==> src/rtl/rr_arbiter_dec_drv.sv <==
// rtl/rr_arbiter_dec_drv.sv - round-robin arbiter driving a 2x4 active-low decoder (A, B, E)
// Grant windows are separated by a forced one-cycle GAP so no two D lines go low back to back.
module rr_arbiter_dec_drv #(
  parameter int MAX_HOLD = 8,
  parameter int CNT_W    = 8
) (
  input  logic       clk,
  input  logic       reset_n,
  input  logic [3:0] req,
  input  logic       done,
  output logic       a,
  output logic       b,
  output logic       e,
  output logic [1:0] owner,
  output logic       grant_valid,
  output logic       timeout
);

  typedef enum logic [1:0] {
    IDLE  = 2'b00,
    GRANT = 2'b01,
    GAP   = 2'b10
  } state_t;

  localparam logic [CNT_W-1:0] HOLD_LAST = (MAX_HOLD == 0) ? '0 : CNT_W'(MAX_HOLD - 1);

  state_t           state_q, state_d;
  logic [1:0]       owner_q, owner_d;
  logic [1:0]       ptr_q, ptr_d;
  logic [CNT_W-1:0] hold_cnt_q, hold_cnt_d;
  logic             timeout_q, timeout_d;

  logic [1:0]       winner;
  logic             found;
  logic             rel_done, rel_req, rel_to;

  // Rotating priority search starting at ptr; 2-bit index arithmetic wraps mod 4.
  always_comb begin
    winner = '0;
    found  = 1'b0;
    for (int i = 0; i < 4; i++) begin
      if (!found && req[ptr_q + 2'(i)]) begin
        winner = ptr_q + 2'(i);
        found  = 1'b1;
      end
    end
  end

  assign rel_done = done;
  assign rel_req  = ~req[owner_q];
  assign rel_to   = (MAX_HOLD != 0) && (hold_cnt_q == HOLD_LAST);

  always_comb begin
    state_d    = state_q;
    owner_d    = owner_q;
    ptr_d      = ptr_q;
    hold_cnt_d = hold_cnt_q;
    timeout_d  = 1'b0;
    unique case (state_q)
      IDLE: begin
        if (found) begin
          owner_d    = winner;
          hold_cnt_d = '0;
          state_d    = GRANT;
        end
      end
      GRANT: begin
        if (hold_cnt_q != '1) hold_cnt_d = hold_cnt_q + 1'b1;
        if (rel_done || rel_req || rel_to) begin
          state_d   = GAP;
          ptr_d     = owner_q + 2'd1;
          timeout_d = rel_to && !rel_done && !rel_req;
        end
      end
      GAP:     state_d = IDLE;
      default: state_d = IDLE;
    endcase
  end

  always_ff @(posedge clk or negedge reset_n) begin
    if (!reset_n) begin
      state_q    <= IDLE;
      owner_q    <= '0;
      ptr_q      <= '0;
      hold_cnt_q <= '0;
      timeout_q  <= 1'b0;
    end else begin
      state_q    <= state_d;
      owner_q    <= owner_d;
      ptr_q      <= ptr_d;
      hold_cnt_q <= hold_cnt_d;
      timeout_q  <= timeout_d;
    end
  end

  // Outputs decode registers only; IDLE<->GRANT differ in one state bit so e cannot glitch low.
  assign e           = (state_q != GRANT);
  assign grant_valid = (state_q == GRANT);
  assign a           = ~owner_q[1];
  assign b           = ~owner_q[0];
  assign owner       = owner_q;
  assign timeout     = timeout_q;

endmodule

==> config.mk <==
export PLATFORM = asap7
export DESIGN_NAME = rr_arbiter_dec_drv
export DESIGN_NICKNAME = d
export VERILOG_FILES = /design/src/rtl/rr_arbiter_dec_drv.sv
export SDC_FILE = /design/constraint.sdc
export NUM_CORES = 1
export LEC_CHECK = 0
export BUFFER_PORTS_ARGS = -buffer_cell BUFx2_ASAP7_75t_R
export CAP_MARGIN = 20
export CORE_MARGIN = 1
export CORE_UTILIZATION = 55
export CORNER = WC
export DETAILED_ROUTE_END_ITERATION = 10
export GPL_TIMING_DRIVEN = 0
export MAX_ROUTING_LAYER = M5
export PLACE_DENSITY = 0.77
export REMOVE_ABC_BUFFERS = 1
export SETUP_SLACK_MARGIN = 40.0
export SYNTH_ARGS = -nofsm -noshare
export SYNTH_HDL_FRONTEND = slang
export SYNTH_SLANG_ARGS = --single-unit
==> constraint.sdc <==
# times in ps, capacitances in fF
create_clock -name clk -period 1100 [get_ports clk]
set_input_delay 110 -clock clk [delete_from_list [all_inputs] [get_ports clk]]
set_output_delay 110 -clock clk [all_outputs]
set_load 10 [all_outputs]
==> summary.txt, run 1 <==
Route
  – # DRC: 0
  – Via density: 6.417
  – First-pass detailed-route iteration total: 3
  – Wire per inst: 1.511 um
  – WL final: 272 um
  – Total number of vias: 1155
  – 1st-iter DRT viols: 32
  – Post-DRT Antenna Nets: 0

STA
  – Unrepaired setup endpoints after global routing: false
  – Pins over their slew limit: 0
  – Final setup TNS: 0 ps
  – Tcrit/Tclk final: 42.12%
  – Final hold violation count: 0
  – Worst slew margin: 61.09%
  – Slew @ Worst Pin: 124.5 ps
  – Max frequency: 2158 MHz
  – Final Critical Period: 463.3 ps
  – Clock Skews: 5.329 ps
  – Worst setup margin: 636.7 ps
  – Count of final setup violators: 0

Clock tree
  – Post-cts repair resize count: 0
  – Hold Buf Count CTS: 0
  – Worst-skew pair later-pin latency: 63 ps
  – CTS H-tree lvls: 1
  – TritonCTS clock tree: built
  – Post-CTS Setup Inserts: 0
  – CTS root buf: BUFx2
  – Clock Tree Buf Depth: 2
  – Clock transition at path regs: 42 ps
  – CTS buffer count: 3
  – Clock Sinks: 15

Pwr
  – Cell internal pwr: 0.00003515 W
  – Comb pwr share: 61.8%
  – P_sw: 0.00003790 W
  – P per Cell Area: 4043 nW/um^2
  – Sequential power share: 28.9%
  – Clk pwr share: 9.3%
  – Switch share: 51.77%
  – Lkg Pwr: 161.2 nW
  – Worst vdd ir: 0.002517 V

Synthesis
  – Synth Warn #: 1
  – Netlist Area Pre-Place: 15.75 um^2
  – Post-synth top area share: 36.11%
  – Share of the yosys chip area belonging to registers: 36.11%
  – Most used DFF post-synth: DFFASRHQNx1
  – Synthesized netlist cell count: 116
  – #FFs+latches synth: 15
  – Most common cell in the synthesized netlist: DFFASRHQNx1
  – Commonest cells in the synthesized netlist: 15 x DFFASRHQNx1, 14 x INVx1, 8 x OA211x2
  – Number of distinct library cells after synthesis: 32
  – Synth area leaders: DFFASRHQNx1 36%, OA211x2 5.9%, AND2x2 3.9%, AND3x1 3.9%, AO21x1 3.9%
  – Post-synthesis async set-or-reset flop share: 100.0%
  – Yosys top cell by area: DFFASRHQNx1
  – Syn_area_per_cell: 0.1357 um^2

Finish
  – Layout area overhead: 15.00%
  – Antenna Cells: 0
  – Post-route insts no fill: 180
  – Share of cells above drive strength 1: 31.69%
  – Layout Nets: 150

Setup path
  – CP required: 990 ps
  – CP Capture Type: output pin
  – Kind of critical path: flip-flop to output pin
  – Worst path slowest cell: DFFASRHQNx1
  – Crit path largest cell delay: 116 ps
  – Worst r2r src: hold_cnt_q[0]
  – R2r endpoint: hold_cnt_q[1]
  – Crit path DAT: 353 ps
  – Worst-path cell chain: INVx2, NAND2x2, INVx2, BUFx2
  – Most used cell, CP: INVx2
  – CP max FO: 6
  – Setup slack, reg-to-reg: 719 ps
  – Startpoint types: flip-flop
  – Register-to-Register Path Depth: 4

Worst hold path
  – HP Class: input port to asynchronous set/reset pin

Die
  – Top-Level Pins: 14
  – Initial Util: 58.00%
  – Die area: 54.02 um^2
  – Rows: 19
  – Area of the core: 27.15 um^2
  – Die H: 7.350 um
  – Chip Width: 7.350 um

Global routing
  – Overflow after GRT: 0
  – Pin count of the biggest net entering global routing: 16
  – Overall Global Routing Usage: 8.849%
  – First-pass GRT wire length: 461 um
  – Vias in the first global route: 1097

Placed design
  – Pre-CTS setup slack: 690.8 ps
  – Routability cong.: 0.5420
  – Cell count after placement: 176
  – PortBufs: 13
  – Dpl hpwl: 213.4 um

Status
  – Status: complete, no violations

Run
  – Total of max-cap violations: 0
==> cells in the final DEF, fill, tap and decap left out, types with 2 or more instances in the layout <==
| cell type | n |
|---|---|
| OAI21x1 | 4 |
| AOI22x1 | 2 |
| BUFx2 | 17 |
| NOR2x1 | 2 |
| INVx1 | 14 |
| OR3x1 | 6 |
| OR4x2 | 2 |
| AO21x1 | 7 |
| INVx2 | 2 |
| AND2x2 | 7 |
| OA211x2 | 8 |
| OR5x1 | 3 |
| OR2x2 | 2 |
| AOI221x1 | 3 |
| OR4x1 | 4 |
| AND4x1 | 2 |
| OA21x2 | 3 |
| AND3x1 | 7 |
| DFFASRHQNx1 | 15 |
| NOR3x1 | 2 |
| NAND2x1 | 7 |
| TIEHIx1 | 15 |
==> worst max-delay path: cells and delay by family, from the launching register on <==
family / cells / cell delay [ps]
AND/OR/NAND/NOR: 1 / 34
buffers and inverters: 3 / 137
flip-flops: 1 / 116
==> flip-flops by register name (all words and copies together), names as in the netlist <==
register / flops
owner: 2
ptr_q: 2
timeout: 1
state_q: 2
hold_cnt_q: 8
==> layout make-up <==
| class | instances | area, um^2 |
|---|---|---|
| Fill cell | 154 | 9.040 |
| Multi-Input combinational cell | 78 | 8.602 |
| Sequential cell | 15 | 5.686 |
| Tap cell | 38 | 1.108 |
| Timing Repair Buffer | 13 | 0.9477 |
| Inverter | 17 | 0.8165 |
| Tie cell | 15 | 0.6561 |
| Clock buffer | 4 | 0.2916 |
==> through the flow <==
step                      total power [W]  utilization [%]  hold WS, ps  cell area [um^2]
after floorplan                0.00005945                -        81.75             15.76
after global placement         0.00006621            65.63        97.10             17.82
after detailed placement       0.00006671            65.63        98.39             17.82
after CTS                      0.00007354            66.70        47.78             18.11
after global routing           0.00007611            66.70        47.33             18.11
final                          0.00007321            66.70        47.32             18.11
==> per-layer routing <==
metal | vias to the layer above | routed length, um | track usage (%)
M4 | 11 | 25 | 1.771
M7 | - | 0 | -
M1 | 451 | - | -
M2 | 626 | 104 | 15.70
M6 | 0 | 0 | -
M3 | 67 | 133 | 13.66
M5 | 0 | 10 | 1.975
==> how the worst max path moves through the flow <==
stage | from | to | slack [ps] | cells past startpoint
floorplan | owner[0] | ptr_q[1] | 630 | 4
global placement | req[0] | hold_cnt_q[2] | 691 | 5
detailed placement | req[0] | owner[1] | 691 | 5
CTS | state_q[0] | grant_valid | 635 | 4
global route | state_q[0] | grant_valid | 622 | 4
finish | state_q[0] | grant_valid | 637 | 4
==> logic make-up after synthesis <==
| group | after synthesis | share of synthesized area (%) |
|---|---|---|
| AOI/OAI and AO/OA | 30 | 22.87 |
| xor gates and xnor gates | 2 | 2.130 |
| buffers and inverters | 22 | 8.981 |
| DFF | 15 | 36.11 |
| other | 1 | 0.2778 |
| and+or+nand+nor | 46 | 29.63 |
==> power groups by stage <==
| stage | sequential, W | combinational (W) | clock, W |
|---|---|---|---|
| after floorplan | 0.0000240 | 0.0000355 | 0 |
| final | 0.0000212 | 0.0000452 | 0.00000682 |
| after global routing | 0.0000217 | 0.0000472 | 0.00000728 |
| after CTS | 0.0000212 | 0.0000453 | 0.00000702 |
| after detailed placement | 0.0000216 | 0.0000451 | 0 |
| after global placement | 0.0000215 | 0.0000447 | 0 |
Power figures use the tool's default switching activity.
==> run 2: changes to the inputs <==
--- a/config.mk
+++ b/config.mk
@@ -5,6 +5,7 @@
 export SDC_FILE = /design/constraint.sdc
 export NUM_CORES = 1
 export LEC_CHECK = 0
+export ABC_AREA = 1
 export BUFFER_PORTS_ARGS = -buffer_cell BUFx2_ASAP7_75t_R
 export CAP_MARGIN = 20
 export CORE_MARGIN = 1
==> constraint.sdc (replaced) <==
# times in ps, capacitances in fF
create_clock -name clk -period 430 [get_ports clk]
set_input_delay 43 -clock clk [delete_from_list [all_inputs] [get_ports clk]]
set_output_delay 43 -clock clk [all_outputs]
set_load 10 [all_outputs]
==> run 2 against run 1 <==
Setup slack got worse by 600 ps; sequential cell count unchanged; combinational power increased to 4.6 times the previous value; synthesized cell count increased by 9.5%; die area increased by 4.5%; sequential share of layout area decreased by 4.9 points; final area increased by 18%; final cell count increased by 21%; via count decreased by 0.61%; global-route usage decreased by 0.68 points; sequential power increased by 140%; largest power group unchanged; highest routed layer unchanged.
==> summary.txt, run 2 <==
Pwr
  – Switch share: 52.98% (+1.2 points)
  – P_sw: 0.0001456 W (+280%)
  – Lkg Pwr: 206.8 nW (+28%)
  – Worst vdd ir: 0.008611 V (+240%)
  – Clk pwr share: 6.3% (-3.0 points)
  – Sequential power share: 18.3% (-11 points)
  – P per Cell Area: 12830 nW/um^2 (+220%)
  – Comb pwr share: 75.5% (+14 points)
  – Cell internal pwr: 0.0001291 W (+270%)

Clock tree
  – Clock Tree Buf Depth: 2 (unchanged)
  – Clock Sinks: 15 (unchanged)
  – Worst-skew pair later-pin latency: 63 ps (about the same)
  – CTS root buf: BUFx2
  – CTS H-tree lvls: 1 (unchanged)
  – TritonCTS clock tree: built
  – Clock transition at path regs: 39 ps (-2 ps)
  – CTS buffer count: 3 (unchanged)

Setup path
  – Setup slack, reg-to-reg: 41 ps (-678 ps)
  – Worst path slowest cell: DFFASRHQNx1
  – R2r endpoint: owner[0]
  – Register-to-Register Path Depth: 10 (+6)
  – Worst-path cell chain: BUFx6f, INVx8, NAND2x2, NAND2x2, NOR2x2, INVx2, OAI21x1, BUFx6f, AO21x1, OAI21x1
  – Startpoint types: flip-flop
  – Crit path largest cell delay: 99 ps (-17 ps)
  – Kind of critical path: flip-flop to flip-flop
  – Crit path DAT: 429 ps (+76 ps)
  – Worst setup path start: ptr_q[0]
  – CP required: 470 ps (-520 ps)
  – CP max FO: 8 (+2)
  – Worst r2r src: ptr_q[0]
  – CP Capture Type: flip-flop

Finish
  – Largest Register: hold_cnt_q
  – Post-route insts no fill: 217 (+21%)
  – Commonest non-fill, non-tap cell in the layout: BUFx2
  – Layout Nets: 185 (+23%)
  – Number of flip-flops under the largest register name: 8 (unchanged)
  – Design area: 21.43 um^2 (+18%)
  – Antenna Cells: 0 (unchanged)
  – Most frequent cells in the layout: 30 x BUFx2, 20 x INVx1
  – Layout area overhead: 28.16%
  – Share of cells above drive strength 1: 34.46% (+2.8 points)
  – Fillcell total: 163 (+5.8%)

Route
  – M3 wire length: 137 um (+3.0%)
  – 1st-iter DRT viols: 10 (-69%)
  – M4 routed WL: 22 um (-12%)
  – First-pass detailed-route iteration total: 2 (-1)
  – WL final: 275 um (+1.1%)
  – Wire per inst: 1.267 um (-16%)
  – # DRC: 0 (unchanged)
  – Post-DRT Antenna Nets: 0 (unchanged)
  – M2 Routed Length: 103 um (-0.96%)
  – Total number of vias: 1148 (-0.61%)
  – Via density: 5.290 (-18%)

STA
  – Tcrit/Tclk final: 90.35%
  – Final hold violation count: 0 (unchanged)
  – Max frequency: 2574 MHz
  – Clock Skews: 4.396 ps (-0.9336 ps)
  – Worst slew margin: 67.39% (+6.3 points)
  – Final Critical Period: 388.5 ps
  – Slew @ Worst Pin: 104.3 ps (-20.18 ps)
  – Unrepaired setup endpoints after global routing: true
  – Count of final setup violators: 0 (unchanged)
  – Pins over their slew limit: 0 (unchanged)

Placed design
  – Cell count after placement: 193 (+9.7%)
  – PortBufs: 13 (unchanged)
  – Routability cong.: 0.5032 (-7.2%)
  – Dpl hpwl: 214.3 um (+0.42%)
  – Post-DP Area: 19.19 um^2 (+7.7%)

Synthesis
  – Number of distinct library cells after synthesis: 20 (-38%)
  – Syn_area_per_cell: 0.1317 um^2 (-3.0%)
  – Share of the yosys chip area belonging to registers: 34.00% (-2.1 points)
  – Most common cell in the synthesized netlist: INVx1
  – Most used DFF post-synth: DFFASRHQNx1
  – Netlist Area Pre-Place: 16.72 um^2 (+6.2%)
  – Synth Warn #: 1 (unchanged)
  – Yosys top cell by area: DFFASRHQNx1
  – Post-synth top area share: 34.00% (-2.1 points)
  – Post-synthesis async set-or-reset flop share: 100.0% (unchanged)
  – Synth area leaders: DFFASRHQNx1 34%, OAI21x1 10%, NAND2x1 8.4%, NOR2x1 7.8%, OAI22x1 6.1%
  – #FFs+latches synth: 15 (unchanged)
  – Commonest cells in the synthesized netlist: 20 x INVx1, 16 x NAND2x1, 15 x DFFASRHQNx1, 15 x NOR2x1, 15 x OAI21x1
  – Synthesized netlist cell count: 127 (+9.5%)

Run
  – Total of max-cap violations: 0 (unchanged)

Die
  – Area of the core: 29.45 um^2 (+8.5%)
  – Initial Util: 56.78% (-1.2 points)
  – Rows: 20 (+1)
  – Top-Level Pins: 14 (unchanged)
  – Die H: 7.514 um (+2.2%)
  – Die area: 56.46 um^2 (+4.5%)
  – Chip Width: 7.514 um (+2.2%)

Global routing
  – First-pass GRT wire length: 465 um (+0.87%)
  – Overflow after GRT: 0 (unchanged)
  – Pin count of the biggest net entering global routing: 16 (unchanged)
  – Overall Global Routing Usage: 8.166% (-0.68 points)
  – Vias in the first global route: 1128 (+2.8%)

Status
  – Status: complete, no violations

Worst hold path
  – HP Class: input port to asynchronous set/reset pin
[run 2: cell count changes after synthesis, moves of 6 or more]
cell,change
OAI21x1,+11
NAND2x1,+9
OR3x1,-6
INVx1,+6
OA211x2,-8
NOR2x1,+13
OAI22x1,+6
[run 2: worst max-delay path by stage]
stage / cells after the start / end / slack (ps)
floorplan: 7 / ptr_q[0] / -75
global placement: 7 / hold_cnt_q[5] / -58
detailed placement: 7 / hold_cnt_q[6] / -64
CTS: 10 / owner[0] / 41
global route: 9 / owner[1] / 24
finish: 10 / owner[0] / 41
[run 2: what timing repair did]
item,CTS,global route
pin swaps,3,12
setup endpoints to repair,14,12
hold endpoints to repair,15,0
hold buffers,1,0
setup buffers,11,8
resized for setup,3,7
[run 2: power groups by stage]
| stage | sequential (W) | clock (W) | combinational (W) |
|---|---|---|---|
| floorplan | 0.0000656 | 0 | 0.000139 |
| global placement | 0.0000587 | 0 | 0.000164 |
| detailed placement | 0.0000593 | 0 | 0.000168 |
| CTS | 0.0000511 | 0.0000173 | 0.000195 |
| global route | 0.0000510 | 0.0000185 | 0.000217 |
| finish | 0.0000502 | 0.0000172 | 0.000208 |
[run 2: worst max-delay path: cells and delay by family, from the launching register on]
family                 cells  cell delay (ps)
DFF                        1               99
AOI/OAI and AO/OA          3               81
and+or+nand+nor            3               63
buffers and inverters      4              117
[run 2: cell families (layout without fill, tap and decap cells)]
logic type / count (synthesis) / in the layout / synth area share [%]
buf+inv: 25 / 61 / 8.718
flops: 15 / 15 / 34.00
compound gates: 30 / 30 / 21.62
simple gates: 48 / 48 / 27.72
xor+xnor: 8 / 8 / 7.672
other cells: 1 / 15 / 0.2616
[run 2: final cells by class]
class / instances / area (um^2) / share of cell area (%)
Sequential cell: 15 / 5.686 / 26.53
Timing Repair Buffer: 33 / 2.770 / 12.93
Tie cell: 15 / 0.6561 / 3.061
Tap cell: 40 / 1.166 / 5.442
Multi-Input combinational cell: 86 / 9.652 / 45.03
Clock buffer: 4 / 0.2916 / 1.361
Inverter: 24 / 1.210 / 5.646
[run 2: routing by layer]
| metal | up-vias | global-route usage, % | share of wire [%] |
|---|---|---|---|
| M7 | - | - | 0 |
| M6 | 0 | - | 0 |
| M5 | 0 | 2.349 | 4.0 |
| M4 | 13 | 1.869 | 8.0 |
| M3 | 48 | 12.62 | 50 |
| M2 | 605 | 13.84 | 37 |
| M1 | 482 | - | - |
[run 2: metrics by stage]
step	hold slack (ps)	setup slack (ps)	util [%]	power, W	setup TNS, ps
after global routing	1.960	23.63	72.77	0.0002865	0
after global placement	60.48	-57.59	65.15	0.0002229	-493.0
after detailed placement	61.41	-63.94	65.15	0.0002270	-553.8
after floorplan	14.75	-74.91	-	0.0002045	-476.0
final	4.058	41.48	72.77	0.0002749	0
after CTS	4.072	40.58	70.00	0.0002631	0
